==> src/rtl/multicycle_pkg.sv <==
// rtl/multicycle_pkg.sv - shared states, opcode/funct/ALU constants and per-state control decode
package multicycle_pkg;

    localparam int OP_BITS   = 6;
    localparam int ALUC_BITS = 3;

    typedef enum logic [3:0] {
        S_IDLE, S_FETCH, S_DECODE,
        S_EXEC_R, S_WB_R, S_EXEC_I, S_WB_I,
        S_EXEC_MEM, S_MEM_RD, S_MEM_WR, S_WB_MEM,
        S_EXEC_BR, S_TRAP
    } state_t;

    localparam logic [OP_BITS-1:0] OP_RTYPE = 6'b000000;
    localparam logic [OP_BITS-1:0] OP_LW    = 6'b100011;
    localparam logic [OP_BITS-1:0] OP_SW    = 6'b101011;
    localparam logic [OP_BITS-1:0] OP_ADDI  = 6'b001000;
    localparam logic [OP_BITS-1:0] OP_BEQ   = 6'b000100;

    localparam logic [OP_BITS-1:0] FN_ADD = 6'b100000;
    localparam logic [OP_BITS-1:0] FN_SUB = 6'b100010;
    localparam logic [OP_BITS-1:0] FN_AND = 6'b100100;
    localparam logic [OP_BITS-1:0] FN_OR  = 6'b100101;
    localparam logic [OP_BITS-1:0] FN_SLT = 6'b101010;

    localparam logic [ALUC_BITS-1:0] ALU_ADD = 3'b010;
    localparam logic [ALUC_BITS-1:0] ALU_SUB = 3'b110;
    localparam logic [ALUC_BITS-1:0] ALU_AND = 3'b000;
    localparam logic [ALUC_BITS-1:0] ALU_OR  = 3'b001;
    localparam logic [ALUC_BITS-1:0] ALU_SLT = 3'b111;

    typedef struct packed {
        logic                 instr_ready;
        logic                 pc_src;
        logic                 reg_we;
        logic                 mem_we;
        logic                 reg_dst;
        logic                 alu_src;
        logic                 mem_to_reg;
        logic [ALUC_BITS-1:0] alu_control;
        logic                 busy;
        logic                 done;
        logic                 illegal;
    } ctrl_t;

    // ALU lines stay driven through write-back so the datapath result is stable when written
    function automatic ctrl_t ctrl_for(input state_t s, input logic [ALUC_BITS-1:0] aluc);
        ctrl_t c;
        c      = '0;
        c.busy = (s != S_IDLE);
        case (s)
            S_FETCH:    c.instr_ready = 1'b1;
            S_EXEC_R:   c.alu_control = aluc;
            S_WB_R: begin
                c.alu_control = aluc;
                c.reg_dst     = 1'b1;
                c.reg_we      = 1'b1;
                c.done        = 1'b1;
            end
            S_EXEC_I, S_EXEC_MEM: begin
                c.alu_src     = 1'b1;
                c.alu_control = aluc;
            end
            S_WB_I: begin
                c.alu_src     = 1'b1;
                c.alu_control = aluc;
                c.reg_we      = 1'b1;
                c.done        = 1'b1;
            end
            S_MEM_WR: begin
                c.alu_src     = 1'b1;
                c.alu_control = aluc;
                c.mem_we      = 1'b1;
                c.done        = 1'b1;
            end
            S_MEM_RD: begin
                c.alu_src     = 1'b1;
                c.alu_control = aluc;
                c.mem_to_reg  = 1'b1;
            end
            S_WB_MEM: begin
                c.alu_src     = 1'b1;
                c.alu_control = aluc;
                c.mem_to_reg  = 1'b1;
                c.reg_we      = 1'b1;
                c.done        = 1'b1;
            end
            S_EXEC_BR: begin
                c.alu_control = aluc;
                c.pc_src      = 1'b1;
                c.done        = 1'b1;
            end
            S_TRAP:     c.illegal = 1'b1;
            default:    ;
        endcase
        return c;
    endfunction

endpackage

==> src/rtl/multicycle_ctrl_alu_decoder.sv <==
// rtl/multicycle_ctrl_alu_decoder.sv - opcode/funct to ALU control, plus funct legality
module alu_decoder
    import multicycle_pkg::*;
(
    input  logic [OP_BITS-1:0]   op_i,
    input  logic [OP_BITS-1:0]   funct_i,
    output logic [ALUC_BITS-1:0] alu_control_o,
    output logic                 funct_legal_o
);

    logic [ALUC_BITS-1:0] r_aluc;

    always_comb begin
        r_aluc        = ALU_ADD;
        funct_legal_o = 1'b1;
        case (funct_i)
            FN_ADD:  r_aluc = ALU_ADD;
            FN_SUB:  r_aluc = ALU_SUB;
            FN_AND:  r_aluc = ALU_AND;
            FN_OR:   r_aluc = ALU_OR;
            FN_SLT:  r_aluc = ALU_SLT;
            default: funct_legal_o = 1'b0;
        endcase
    end

    assign alu_control_o = (op_i == OP_RTYPE) ? r_aluc :
                           (op_i == OP_BEQ)   ? ALU_SUB : ALU_ADD;

endmodule

==> src/rtl/multicycle_ctrl.sv <==
// rtl/multicycle_ctrl.sv - multi-cycle control FSM; define MEM_WAIT_EN to add mem_ready wait states
module multicycle_ctrl
    import multicycle_pkg::*;
#(
    parameter int OP_W   = OP_BITS,
    parameter int ALUC_W = ALUC_BITS
) (
    input  logic              clk,
    input  logic              rst,
    input  logic              run,
    input  logic              instr_valid,
    output logic              instr_ready,
    input  logic [31:0]       instr,
    input  logic              zero,
`ifdef MEM_WAIT_EN
    input  logic              mem_ready,
`endif
    output logic              ir_we,
    output logic              pc_we,
    output logic              pc_src,
    output logic              reg_we,
    output logic              mem_we,
    output logic              reg_dst,
    output logic              alu_src,
    output logic              mem_to_reg,
    output logic [ALUC_W-1:0] alu_control,
    output logic              busy,
    output logic              done,
    output logic              illegal
);

    state_t               state_q, state_d;
    logic [OP_W-1:0]      op_q, op_d, funct_q, funct_d;
    ctrl_t                ctrl_q;
    logic [ALUC_BITS-1:0] aluc;
    logic                 funct_legal;
    logic                 mem_go;
    logic                 fire;
    logic                 unused_instr;

    assign unused_instr = ^instr[25:6];

`ifdef MEM_WAIT_EN
    assign mem_go = mem_ready;
`else
    assign mem_go = 1'b1;
`endif

    alu_decoder u_alu_decoder (
        .op_i          (op_d),
        .funct_i       (funct_d),
        .alu_control_o (aluc),
        .funct_legal_o (funct_legal)
    );

    assign fire = (state_q == S_FETCH) && instr_valid;

    always_comb begin
        state_d = state_q;
        op_d    = op_q;
        funct_d = funct_q;
        case (state_q)
            S_IDLE:  if (run) state_d = S_FETCH;
            S_FETCH: if (instr_valid) begin
                state_d = S_DECODE;
                op_d    = instr[31:26];
                funct_d = instr[5:0];
            end
            S_DECODE: begin
                case (op_q)
                    OP_RTYPE:     state_d = funct_legal ? S_EXEC_R : S_TRAP;
                    OP_LW, OP_SW: state_d = S_EXEC_MEM;
                    OP_ADDI:      state_d = S_EXEC_I;
                    OP_BEQ:       state_d = S_EXEC_BR;
                    default:      state_d = S_TRAP;
                endcase
            end
            S_EXEC_R:   state_d = S_WB_R;
            S_EXEC_I:   state_d = S_WB_I;
            S_EXEC_MEM: state_d = (op_q == OP_LW) ? S_MEM_RD : S_MEM_WR;
            S_MEM_RD:   if (mem_go) state_d = S_WB_MEM;
            S_MEM_WR:   if (mem_go) state_d = run ? S_FETCH : S_IDLE;
            S_WB_R, S_WB_I, S_WB_MEM, S_EXEC_BR:
                        state_d = run ? S_FETCH : S_IDLE;
            S_TRAP:     state_d = S_TRAP;
            default:    state_d = S_IDLE;
        endcase
    end

    // Moore outputs are registered by decoding the state being entered
    always_ff @(posedge clk or posedge rst) begin
        if (rst) begin
            state_q <= S_IDLE;
            op_q    <= '0;
            funct_q <= '0;
            ctrl_q  <= '0;
        end else begin
            state_q <= state_d;
            op_q    <= op_d;
            funct_q <= funct_d;
            ctrl_q  <= ctrl_for(state_d, aluc);
        end
    end

    assign instr_ready = ctrl_q.instr_ready;
    assign ir_we       = fire;
    assign pc_we       = fire | (ctrl_q.pc_src & zero);
    assign pc_src      = ctrl_q.pc_src;
    assign reg_we      = ctrl_q.reg_we;
    assign mem_we      = ctrl_q.mem_we;
    assign reg_dst     = ctrl_q.reg_dst;
    assign alu_src     = ctrl_q.alu_src;
    assign mem_to_reg  = ctrl_q.mem_to_reg;
    assign alu_control = ctrl_q.alu_control;
    assign busy        = ctrl_q.busy;
    assign done        = ctrl_q.done & (mem_go | ~ctrl_q.mem_we);
    assign illegal     = ctrl_q.illegal;

endmodule

==> config.mk <==
export PLATFORM = ihp-sg13g2
export DESIGN_NAME = multicycle_ctrl
export DESIGN_NICKNAME = d
export VERILOG_FILES = /design/src/rtl/multicycle_pkg.sv /design/src/rtl/multicycle_ctrl_alu_decoder.sv /design/src/rtl/multicycle_ctrl.sv
export SDC_FILE = /design/constraint.sdc
export NUM_CORES = 1
export LEC_CHECK = 0
export BUFFER_PORTS_ARGS = -buffer_cell sg13g2_buf_2
export CAP_MARGIN = 20
export CORE_MARGIN = 20
export CORE_UTILIZATION = 40
export CTS_CLUSTER_SIZE = 8
export DETAILED_ROUTE_END_ITERATION = 12
export PLACE_DENSITY = 0.61
export RECOVER_POWER = 100
export SLEW_MARGIN = 20
export SYNTH_ARGS = -nofsm -noshare
export SYNTH_HDL_FRONTEND = slang
export SYNTH_SLANG_ARGS = --single-unit
==> constraint.sdc <==
create_clock -name clk -period 1.9 [get_ports clk]
set_input_delay 0.475 -clock clk [delete_from_list [all_inputs] [get_ports clk]]
set_output_delay 0.475 -clock clk [all_outputs]
set_load 0.01 [all_outputs]
==> ihp-sg13g2_excerpts/config.mk <==
# From ihp-sg13g2/config.mk (excerpt)
# A value set with ?= is a default, which the design's own settings replace.
export DONT_USE_CELLS += \
sg13g2_lgcp_1 \
sg13g2_sighold \
sg13g2_slgcp_1 \
sg13g2_dfrbp_2
export CORE_MARGIN ?= 17.5
export PLACE_DENSITY ?= 0.65
export MIN_ROUTING_LAYER    ?= Metal2
export MAX_ROUTING_LAYER    ?= Metal5
==> ihp-sg13g2_excerpts/tech.lef <==
# From ihp-sg13g2/lef/sg13g2_tech.lef (excerpt)
LAYER Metal2
  TYPE ROUTING ;
  DIRECTION VERTICAL ;
  PITCH 0.48 ;
  WIDTH 0.20 ;
END Metal2
LAYER Metal3
  TYPE ROUTING ;
  DIRECTION HORIZONTAL ;
  PITCH 0.42 ;
  WIDTH 0.20 ;
END Metal3
LAYER Metal4
  TYPE ROUTING ;
  DIRECTION VERTICAL ;
  PITCH 0.48 ;
  WIDTH 0.20 ;
END Metal4
LAYER Metal5
  TYPE ROUTING ;
  DIRECTION HORIZONTAL ;
  PITCH 0.42 ;
  WIDTH 0.20 ;
END Metal5
# From ihp-sg13g2/lef/sg13g2_stdcell.lef (excerpt)
SITE CoreSite
  CLASS CORE ;
  SIZE 0.48 BY 3.78 ;
END CoreSite
==> ihp-sg13g2_excerpts/setRC.tcl <==
# From ihp-sg13g2/setRC.tcl (excerpt)
# Resistance in kohm and capacitance in pF, per um of wire. Final timing uses extracted values instead.
set_layer_rc -layer Metal2 -resistance 2.53519E-03 -capacitance 1.69121E-04
set_layer_rc -layer Metal3 -resistance 1.54329E-03 -capacitance 1.82832E-04
set_layer_rc -layer Metal4 -resistance 6.31424E-04 -capacitance 1.66454E-04
set_layer_rc -layer Metal5 -resistance 6.84051E-04 -capacitance 8.57431E-05
set_wire_rc -signal -resistance 2.07259E-03 -capacitance 1.73072E-04
set_wire_rc -clock -resistance 2.48603E-03 -capacitance 1.44812E-04
==> ihp-sg13g2_excerpts/cells.lib <==
/* Excerpt of the cell library that the flow read, with its values unchanged. It holds, for a
   selection of cell families, the type with the most instances after synthesis (run 1). Some cells
   of the worst setup path after synthesis (run 1) are included. Delay tables are given for some
   arcs of that path, cut to the rows and columns near its slews and loads. Where several tables fit
   an arc's edges, the slowest sets its delay; tables that set no delay on this path are left out.
   The other tables are samples, cut to their first index points. Everything else is left out. */
/* ihp-sg13g2/lib/sg13g2_stdcell_typ_1p20V_25C.lib */
library (sg13g2_stdcell_typ_1p20V_25C) {
  delay_model : table_lookup;
  capacitive_load_unit (1,pf);
  leakage_power_unit : "1pW";
  time_unit : "1ns";
  voltage_unit : "1V";
  nom_temperature : 25;
  nom_voltage : 1.2;
  operating_conditions (sg13g2_stdcell_typ_1p20V_25C) {
    process : 1;
    temperature : 25;
    voltage : 1.2;
  }
  power_lut_template (POWER_7x7ds1) {
    variable_1 : input_transition_time;
    variable_2 : total_output_net_capacitance;
  }
  lu_table_template (TIMING_DELAY_7x7ds1) {
    variable_1 : input_net_transition;
    variable_2 : total_output_net_capacitance;
  }
  power_lut_template (passive_POWER_7x1ds1) {
    variable_1 : input_transition_time;
  }
  cell (sg13g2_a21o_1) {
    area : 12.7008;
    pin (X) {
      direction : "output";
      function : "((A1*A2)+B1)";
      timing () {
        related_pin : "B1";
        timing_sense : positive_unate;
        timing_type : combinational;
        when : "(A1 * !A2)";
        cell_rise (TIMING_DELAY_7x7ds1) {
          index_1 ("0.174, 0.3294");
          index_2 ("0.001, 0.0234");
          values ( \
            "0.1082, 0.178382", \
            "0.137853, 0.21279" \
          );
        }
      }
    }
    pin (A1) {
      direction : "input";
      capacitance : 0.00271758;
    }
    pin (A2) {
      direction : "input";
      capacitance : 0.00280734;
    }
    pin (B1) {
      direction : "input";
      capacitance : 0.00263163;
    }
  }
  cell (sg13g2_buf_1) {
    area : 7.2576;
    pin (X) {
      direction : "output";
      function : "A";
      timing () {
        related_pin : "A";
        timing_sense : positive_unate;
        timing_type : combinational;
        cell_rise (TIMING_DELAY_7x7ds1) {
          index_1 ("0.0186, 0.0966, 0.174, 0.3294");
          index_2 ("0.039, 0.0648");
          values ( \
            "0.158891, 0.230819", \
            "0.192875, 0.26469", \
            "0.214343, 0.286279", \
            "0.246186, 0.317797" \
          );
        }
      }
    }
    pin (A) {
      direction : "input";
      capacitance : 0.00226339;
    }
  }
  cell (sg13g2_buf_4) {
    area : 14.5152;
    pin (X) {
      direction : "output";
      function : "A";
      timing () {
        related_pin : "A";
        timing_sense : positive_unate;
        timing_type : combinational;
        cell_fall (TIMING_DELAY_7x7ds1) {
          index_1 ("0.0186, 0.0966");
          index_2 ("0.001, 0.0936");
          values ( \
            "0.0624446, 0.126646", \
            "0.0998451, 0.165055" \
          );
        }
      }
    }
    pin (A) {
      direction : "input";
      capacitance : 0.00370215;
    }
  }
  cell (sg13g2_dfrbpq_1) {
    area : 48.9888;
    cell_leakage_power : 510.516;
    pin (Q) {
      direction : "output";
      function : "IQ";
    }
    pin (CLK) {
      direction : "input";
      capacitance : 0.00276968;
      internal_power () {
        rise_power (passive_POWER_7x1ds1) {
          index_1 ("0.0186, 0.0966, 0.174");
          values ( \
            "0.0110468, 0.0106605, 0.0106869" \
          );
        }
      }
    }
    pin (D) {
      direction : "input";
      capacitance : 0.00141962;
    }
    pin (RESET_B) {
      direction : "input";
      capacitance : 0.00508666;
    }
    ff (IQ,IQN) {
      clear : "RESET_B'";
      clocked_on : "CLK";
      next_state : "D";
    }
  }
  cell (sg13g2_inv_1) {
    area : 5.4432;
    pin (Y) {
      direction : "output";
      function : "!(A)";
      timing () {
        related_pin : "A";
        timing_sense : negative_unate;
        timing_type : combinational;
        cell_rise (TIMING_DELAY_7x7ds1) {
          index_1 ("0.0186, 0.0966");
          index_2 ("0.0234, 0.039");
          values ( \
            "0.0848969, 0.128137", \
            "0.127379, 0.172342" \
          );
        }
      }
    }
    pin (A) {
      direction : "input";
      capacitance : 0.00286745;
    }
  }
  cell (sg13g2_mux2_1) {
    area : 18.144;
    cell_leakage_power : 246.339;
    pin (X) {
      direction : "output";
      function : "(!S*A0)+(S*A1)";
      internal_power () {
        related_pin : "S";
        rise_power (POWER_7x7ds1) {
          index_1 ("0.0186, 0.0966, 0.174");
          index_2 ("0.001, 0.0234");
          values ( \
            "0.00907677, 0.00945737", \
            "0.00898543, 0.00934673", \
            "0.00895423, 0.00924473" \
          );
        }
      }
    }
    pin (A0) {
      direction : "input";
      capacitance : 0.00278055;
    }
    pin (A1) {
      direction : "input";
      capacitance : 0.00288461;
    }
    pin (S) {
      direction : "input";
      capacitance : 0.00505031;
    }
  }
  cell (sg13g2_nand2_1) {
    area : 7.2576;
    cell_leakage_power : 81.2456;
    pin (Y) {
      direction : "output";
      function : "!(A*B)";
    }
    pin (A) {
      direction : "input";
      capacitance : 0.00288593;
    }
    pin (B) {
      direction : "input";
      capacitance : 0.00297812;
    }
  }
  cell (sg13g2_nand3_1) {
    area : 9.072;
    pin (Y) {
      direction : "output";
      function : "!(A*B*C)";
      timing () {
        related_pin : "A";
        timing_sense : negative_unate;
        timing_type : combinational;
        cell_fall (TIMING_DELAY_7x7ds1) {
          index_1 ("0.0186, 0.0966, 0.174");
          index_2 ("0.001, 0.0234");
          values ( \
            "0.0439296, 0.180243", \
            "0.0694206, 0.217081", \
            "0.0856332, 0.252329" \
          );
        }
      }
    }
    pin (A) {
      direction : "input";
      capacitance : 0.00287977;
    }
    pin (B) {
      direction : "input";
      capacitance : 0.00300949;
    }
    pin (C) {
      direction : "input";
      capacitance : 0.00297917;
    }
  }
  cell (sg13g2_nor2_1) {
    area : 7.2576;
    cell_leakage_power : 82.9235;
    pin (Y) {
      direction : "output";
      function : "!(A+B)";
    }
    pin (A) {
      direction : "input";
      capacitance : 0.00304068;
    }
    pin (B) {
      direction : "input";
      capacitance : 0.00291906;
    }
  }
}
Use of the excerpt's cells after synthesis (run 1)
{"lib_cell": "dfrbpq_1", "n": 29, "area_um2": 1420.7}
{"lib_cell": "mux2_1", "n": 15, "area_um2": 272.2}
{"lib_cell": "nand2_1", "n": 14, "area_um2": 101.6}
{"lib_cell": "nor2_1", "n": 13, "area_um2": 94.3}
{"lib_cell": "inv_1", "n": 13, "area_um2": 70.8}
{"lib_cell": "nand3_1", "n": 7, "area_um2": 63.5}
{"lib_cell": "a21o_1", "n": 4, "area_um2": 50.8}
{"lib_cell": "buf_1", "n": 2, "area_um2": 14.5}
{"lib_cell": "buf_4", "n": 1, "area_um2": 14.5}
{"lib_cell": "other types (17)", "n": 71, "area_um2": 745.6}
{"lib_cell": "all cells", "n": 169, "area_um2": 2848.5}

Worst setup path after synthesis (run 1), arc by arc
No wires, ideal clock.
{"block": "synth_launch", "kind": "input port to output port", "input_arrival_ns": 0.4750}
{"lib_cell": "nand3_1", "pins": "A->Y", "edge_in_out": "rise->fall", "input_transition_ns": 0.0000, "output_load_pF": 0.0036, "arc_delay_ns": 0.0530}
{"lib_cell": "buf_4", "pins": "A->X", "edge_in_out": "fall->fall", "input_transition_ns": 0.0576, "output_load_pF": 0.0330, "arc_delay_ns": 0.1035}
{"lib_cell": "inv_1", "pins": "A->Y", "edge_in_out": "fall->rise", "input_transition_ns": 0.0407, "output_load_pF": 0.0358, "arc_delay_ns": 0.1317}
{"lib_cell": "buf_1", "pins": "A->X", "edge_in_out": "rise->rise", "input_transition_ns": 0.1522, "output_load_pF": 0.0499, "arc_delay_ns": 0.2387}
{"lib_cell": "a21o_1", "pins": "B1->X", "edge_in_out": "rise->rise", "input_transition_ns": 0.2110, "output_load_pF": 0.0100, "arc_delay_ns": 0.1439}
{"block": "synth_path_end", "t_arrival_ns": 1.1457, "required_ns": 1.4250, "setup_slack_ns": 0.2793}

==> results of run 1 <==
-- path summary, 6_finish.rpt --
path / start / endpoint / slack (ns) / cells after the start
setup / recovery: state_q[2] / pc_we / 0.20 / 6
setup reg to reg: state_q[1] / alu_control[0] / 0.33 / 8
hold / removal: funct_q[5] / funct_q[5] / 0.32 / 1
max in group asynchronous: rst / op_q[1] / 1.03 / 3
min in group asynchronous: rst / alu_control[1] / 0.59 / 2
hold reg to reg: funct_q[5] / funct_q[5] / 0.32 / 1
-- report_power, final --
| group | internal (mW) | switching (mW) | total (mW) |
|---|---|---|---|
| sequential | 1.15 | 0.0952 | 1.25 |
| combinational | 0.323 | 0.397 | 0.720 |
| clock | 0.177 | 0.139 | 0.317 |
-- cells by family after synthesis --
| group | Yosys count | synth area share [%] |
|---|---|---|
| AO/OA/AOI/OAI | 29 | 11.0 |
| flip-flops | 29 | 49.9 |
| buffers and inverters | 17 | 4.33 |
| AND/OR/NAND/NOR | 79 | 25.2 |
| multiplexers | 15 | 9.55 |
-- synth_stat cells --
library cell and count:
dfrbpq_1 29, mux2_1 15, nand2_1 14, inv_1 13, nor2_1 13, nor3_1 10
nor2b_1 9, o21ai_1 9, a21oi_1 8, nand2b_1 7, nand3_1 7, a221oi_1 6
or2_1 5, a21o_1 4, or3_1 4, or4_1 3, a22oi_1 2, buf_1 2
nor4_1 2, and3_1 1, and4_1 1, buf_4 1, buf_8 1, nand3b_1 1
nand4_1 1, nor2_2 1
-- area by class of cell --
class                           instances  area [µm²]  share of cell area [%]
Multi-Input combinational cell        123        1300                    39.7
Timing Repair Buffer                   44         347                    10.5
Inverter                               13        70.8                    2.15
Sequential cell                        29        1420                    43.2
Clock inverter                          3        16.3                   0.496
Clock buffer                            9         131                    3.97
-- stage by stage --
| stage | util (%) | std cells | total power, mW | hold slack, ns | area (µm²) |
|---|---|---|---|---|---|
| after detailed placement | 47.6 | 209 | 2.00 | 0.320 | 3170 |
| after CTS | 49.8 | 221 | 2.32 | 0.330 | 3320 |
| after global placement | 47.6 | 209 | 1.98 | 0.309 | 3170 |
| after global routing | 49.3 | 221 | 2.43 | 0.333 | 3290 |
| after floorplan | - | 169 | 1.78 | 0.297 | 2850 |
| final | 49.3 | 221 | 2.28 | 0.324 | 3290 |
-- critical path: cells and delay by family, from the launching register on --
family | cells | cell delay (ns)
buffers and inverters | 3 | 0.36
and+or+nand+nor | 2 | 0.29
DFF | 1 | 0.25
AOI/OAI and AO/OA | 1 | 0.11
-- metal layers --
metal	share of wire, %	vias up
Metal5	0	-
Metal3	44	32
Metal4	2.4	0
Metal2	54	588
Metal1	-	721
==> results.ini, run 1 <==
[timing]
setup_tns_ns = 0
relSlewSlack_pct = 89.4
skew_ns = 0.00577
hold_viol = 0
rsz0062_at_grt = false
fmax_ghz = 0.588
setup_slack_ns = 0.199
tightest_slew_ns = 0.266
slew_viol_final = 0
setup-violations-final = 0
drv_fanout = 0
period_needed_ns = 1.70
finalCritPeriodShare_pct = 89.5

[logic_synthesis]
syn_area_per_cell_um2 = 16.9
syn-instance-count = 169
yosysTopAreaCell = dfrbpq_1
synth.top_cell.area_share_pct = 49.9
synth_area_leaders = dfrbpq_1 50%, mux2_1 9.6%, nand2_1 3.6%, nor2_1 3.3%, nor3_1 3.2%
yosysSeqAreaShare_pct = 49.9
yosysWarnings = 1
synth.net_count = 206
syn_area_um2 = 2850
ys_types = 26
synth_seq_cells = 29

[worst_setup_path]
crit_slowest_cell = dfrbpq_1
cp_max_fo = 8
cp-end-kind = primary output
cp.arrival_ns = 1.23
crit_path_frequent_cell = buf_1
worstPathRequired_ns = 1.42
start_kind = flip-flop
slowest_delay_ns = 0.25
critPathKind = flip-flop to primary output
crit_chain = nor2b_1, nand3_1, buf_1, inv_1, a21o_1, buf_1

[placement]
dp_hpwl_um = 4370
dpl_worst_slack_ns = 0.138
io_buffers = 31
gp_congestion = 0.502

[grt]
grt_pass1_vias = 1430
grt_util_metal3_pct = 7.77
grtUsagemetal2_pct = 12.9
antenna_found_initial = 0
grt_max_degree = 9
overflow = 0
grt_pass1_wl_um = 8610
grt.busiest_layer = Metal2
grt.total_usage_pct = 5.03
grtUsagemetal4_pct = 0.151

[routing]
drc = 0
antenna_left = 0
via_count = 1341
drt_iter0_drc = 84
wl_metal3_um = 2330
drt-pass1-iter-count = 4
wl_metal2_um = 2840
via_per_inst = 6.07
wl_per_cell_um = 24.0
finalWirelength_um = 5300
wl_metal4_um = 125

[die]
die_y_um = 124
ios = 52
start_util_pct = 42.7
dieArea_um2 = 15500
core_um2 = 6670
tap_cells = 0
rows = 21
die_w_um = 124

[clock_tree]
cts_tree = built
post_cts_resize_count = 0
cts-root-buf = buf_4
clk_path_buf_depth = 2
cts_sinks = 29
insertion_delay_ns = 0.22
cts_setup_buffers = 0
ctsHoldBuffers = 0
cts_buffers = 9
cts.reportedPaths.clkPinSlew_ns = 0.04
h-tree-depth = 3

[min_path]
hp-class = flip-flop to flip-flop

[pwr]
p_leak_nw = 225
ir_drop_mv = 6.20
cellPowerDensity_nw_per_um2 = 695

[layout]
layout_common_cells = 29 x dfrbpq_1, 29 x buf_1, 16 x inv_1, 15 x mux2_1, 15 x buf_2
fin_nets = 257
reg.largest.list = funct_q x6, op_q x6, state_q x4
antenna_cells = 0
syn2layout_area_growth_pct = 15.5
fill_cells = 402
drive_gt1_share_pct = 11.3

[job]
drv_cap = 0

[status]
outcome = finished, final reports clean

No activity file was read; power rests on OpenSTA's default activity.
==> inputs of run 2 (changes only) <==
CAP_MARGIN = default   (was 20)
MAX_ROUTING_LAYER = Metal4   (was default)
==> run 2 against run 1 <==
Compared with the run above: non-clock buffer count unchanged; utilization unchanged; hold slack got worse by 0.00099 ns; clock skew about the same; wire length increased by 0.26%; sequential share of layout area unchanged; sequential cell count unchanged; count of clock-buffer cells in the layout unchanged; critical path type unchanged.
==> results.ini, run 2 (synthesized netlist as in run 1, its figures left out) <==
[layout]
utilization_pct = 49.3
antenna_cells = 0
syn2layout_area_growth_pct = 15.5
reg.largest.list = funct_q x6, op_q x6, state_q x4
drive_gt1_share_pct = 11.3
fin_nets = 257
layout_common_cells = 29 x dfrbpq_1, 29 x buf_1, 16 x inv_1, 15 x mux2_1, 15 x buf_2

[pwr]
cellPowerDensity_nw_per_um2 = 695
ir_drop_mv = 6.21
p_leak_nw = 225

[clock_tree]
cts-root-buf = buf_4
cts_buffers = 9
h-tree-depth = 3
clk_path_buf_depth = 2
insertion_delay_ns = 0.22
cts.reportedPaths.clkPinSlew_ns = 0.04
cts_setup_buffers = 0
cts_sinks = 29
post_cts_resize_count = 0
cts_tree = built
ctsHoldBuffers = 0

[grt]
grt.total_usage_pct = 6.99
antenna_found_initial = 0
grt_pass1_vias = 1443
grt_max_degree = 9
overflow = 0
grt_pass1_wl_um = 8620

[worst_setup_path]
crit_chain = nor2b_1, nand3_1, buf_1, inv_1, a21o_1, buf_1
cp.arrival_ns = 1.22
slowest_delay_ns = 0.25
crit_path_frequent_cell = buf_1
worstPathRequired_ns = 1.42
crit_slowest_cell = dfrbpq_1
critPathKind = flip-flop to primary output
cp-end-kind = primary output
cp_max_fo = 8
start_kind = flip-flop

[job]
drv_cap = 0

[die]
ios = 52
die_w_um = 124
die_y_um = 124
tap_cells = 0
rows = 21
core_um2 = 6670
start_util_pct = 42.7
dieArea_um2 = 15500

[timing]
tightest_slew_ns = 0.262
setup-violations-final = 0
skew_ns = 0.00567
relSlewSlack_pct = 89.5
finalCritPeriodShare_pct = 89.4
setup_tns_ns = 0
hold_viol = 0
period_needed_ns = 1.70
drv_fanout = 0
slew_viol_final = 0
rsz0062_at_grt = false
fmax_ghz = 0.589

[placement]
gp_congestion = 0.619
dp_hpwl_um = 4370
io_buffers = 31

[min_path]
hp-class = flip-flop to flip-flop

[routing]
antenna_left = 0
drc = 0
drt-pass1-iter-count = 4
via_count = 1318
finalWirelength_um = 5310
wl_per_cell_um = 24.0
drt_iter0_drc = 72
via_per_inst = 5.96

[status]
outcome = finished, final reports clean

==> run 2: routing by layer <==
metal   global-route usage, %  up-vias  routed length (µm)
Metal5                      -        -                   0
Metal4                  0.151        0                 124
Metal3                   7.70       23                2290
Metal2                   12.9      571                2900
Metal1                      -      724                   -
==> run 2: area by class of cell <==
class / instances / area, µm²
Clock buffer: 9 / 131
Clock inverter: 3 / 16.3
Fill cell: 402 / 3380
Inverter: 13 / 70.8
Multi-Input combinational cell: 123 / 1300
Sequential cell: 29 / 1420
Timing Repair Buffer: 44 / 347
==> run 2: per-stage QoR <==
stage / area [µm²] / hold WS (ns) / std cells / power [mW] / setup slack, ns
3_5_place_dp: 3170 / 0.320 / 209 / 2.00 / 0.138
2_1_floorplan: 2850 / 0.297 / 169 / 1.78 / 0.279
5_1_grt: 3290 / 0.333 / 221 / 2.43 / 0.101
4_1_cts: 3320 / 0.330 / 221 / 2.32 / 0.177
6_report: 3290 / 0.323 / 221 / 2.29 / 0.202
3_3_place_gp: 3170 / 0.309 / 209 / 1.98 / 0.130
==> run 2: final timing paths <==
kind,cells past startpoint,slack [ns],start,to
worst min register to register,1,0.32,funct_q[5],funct_q[5]
worst max register to register,8,0.34,state_q[1],alu_control[2]
worst min-delay path,1,0.32,funct_q[5],funct_q[5]
worst max-delay path,6,0.20,state_q[2],pc_we
min in group asynchronous,2,0.59,rst,alu_control[1]
max in group asynchronous,3,1.03,rst,op_q[1]
==> run 2: power by group <==
group | switching [mW] | internal (mW)
combinational | 0.396 | 0.323
sequential | 0.0955 | 1.15
clock | 0.140 | 0.177
==> run 2: critical path: cells and delay by family, from the launching register on <==
kind,cells,cell delay (ns)
AO/OA/AOI/OAI,1,0.11
buffers and inverters,3,0.36
AND/OR/NAND/NOR,2,0.29
flip-flops,1,0.25
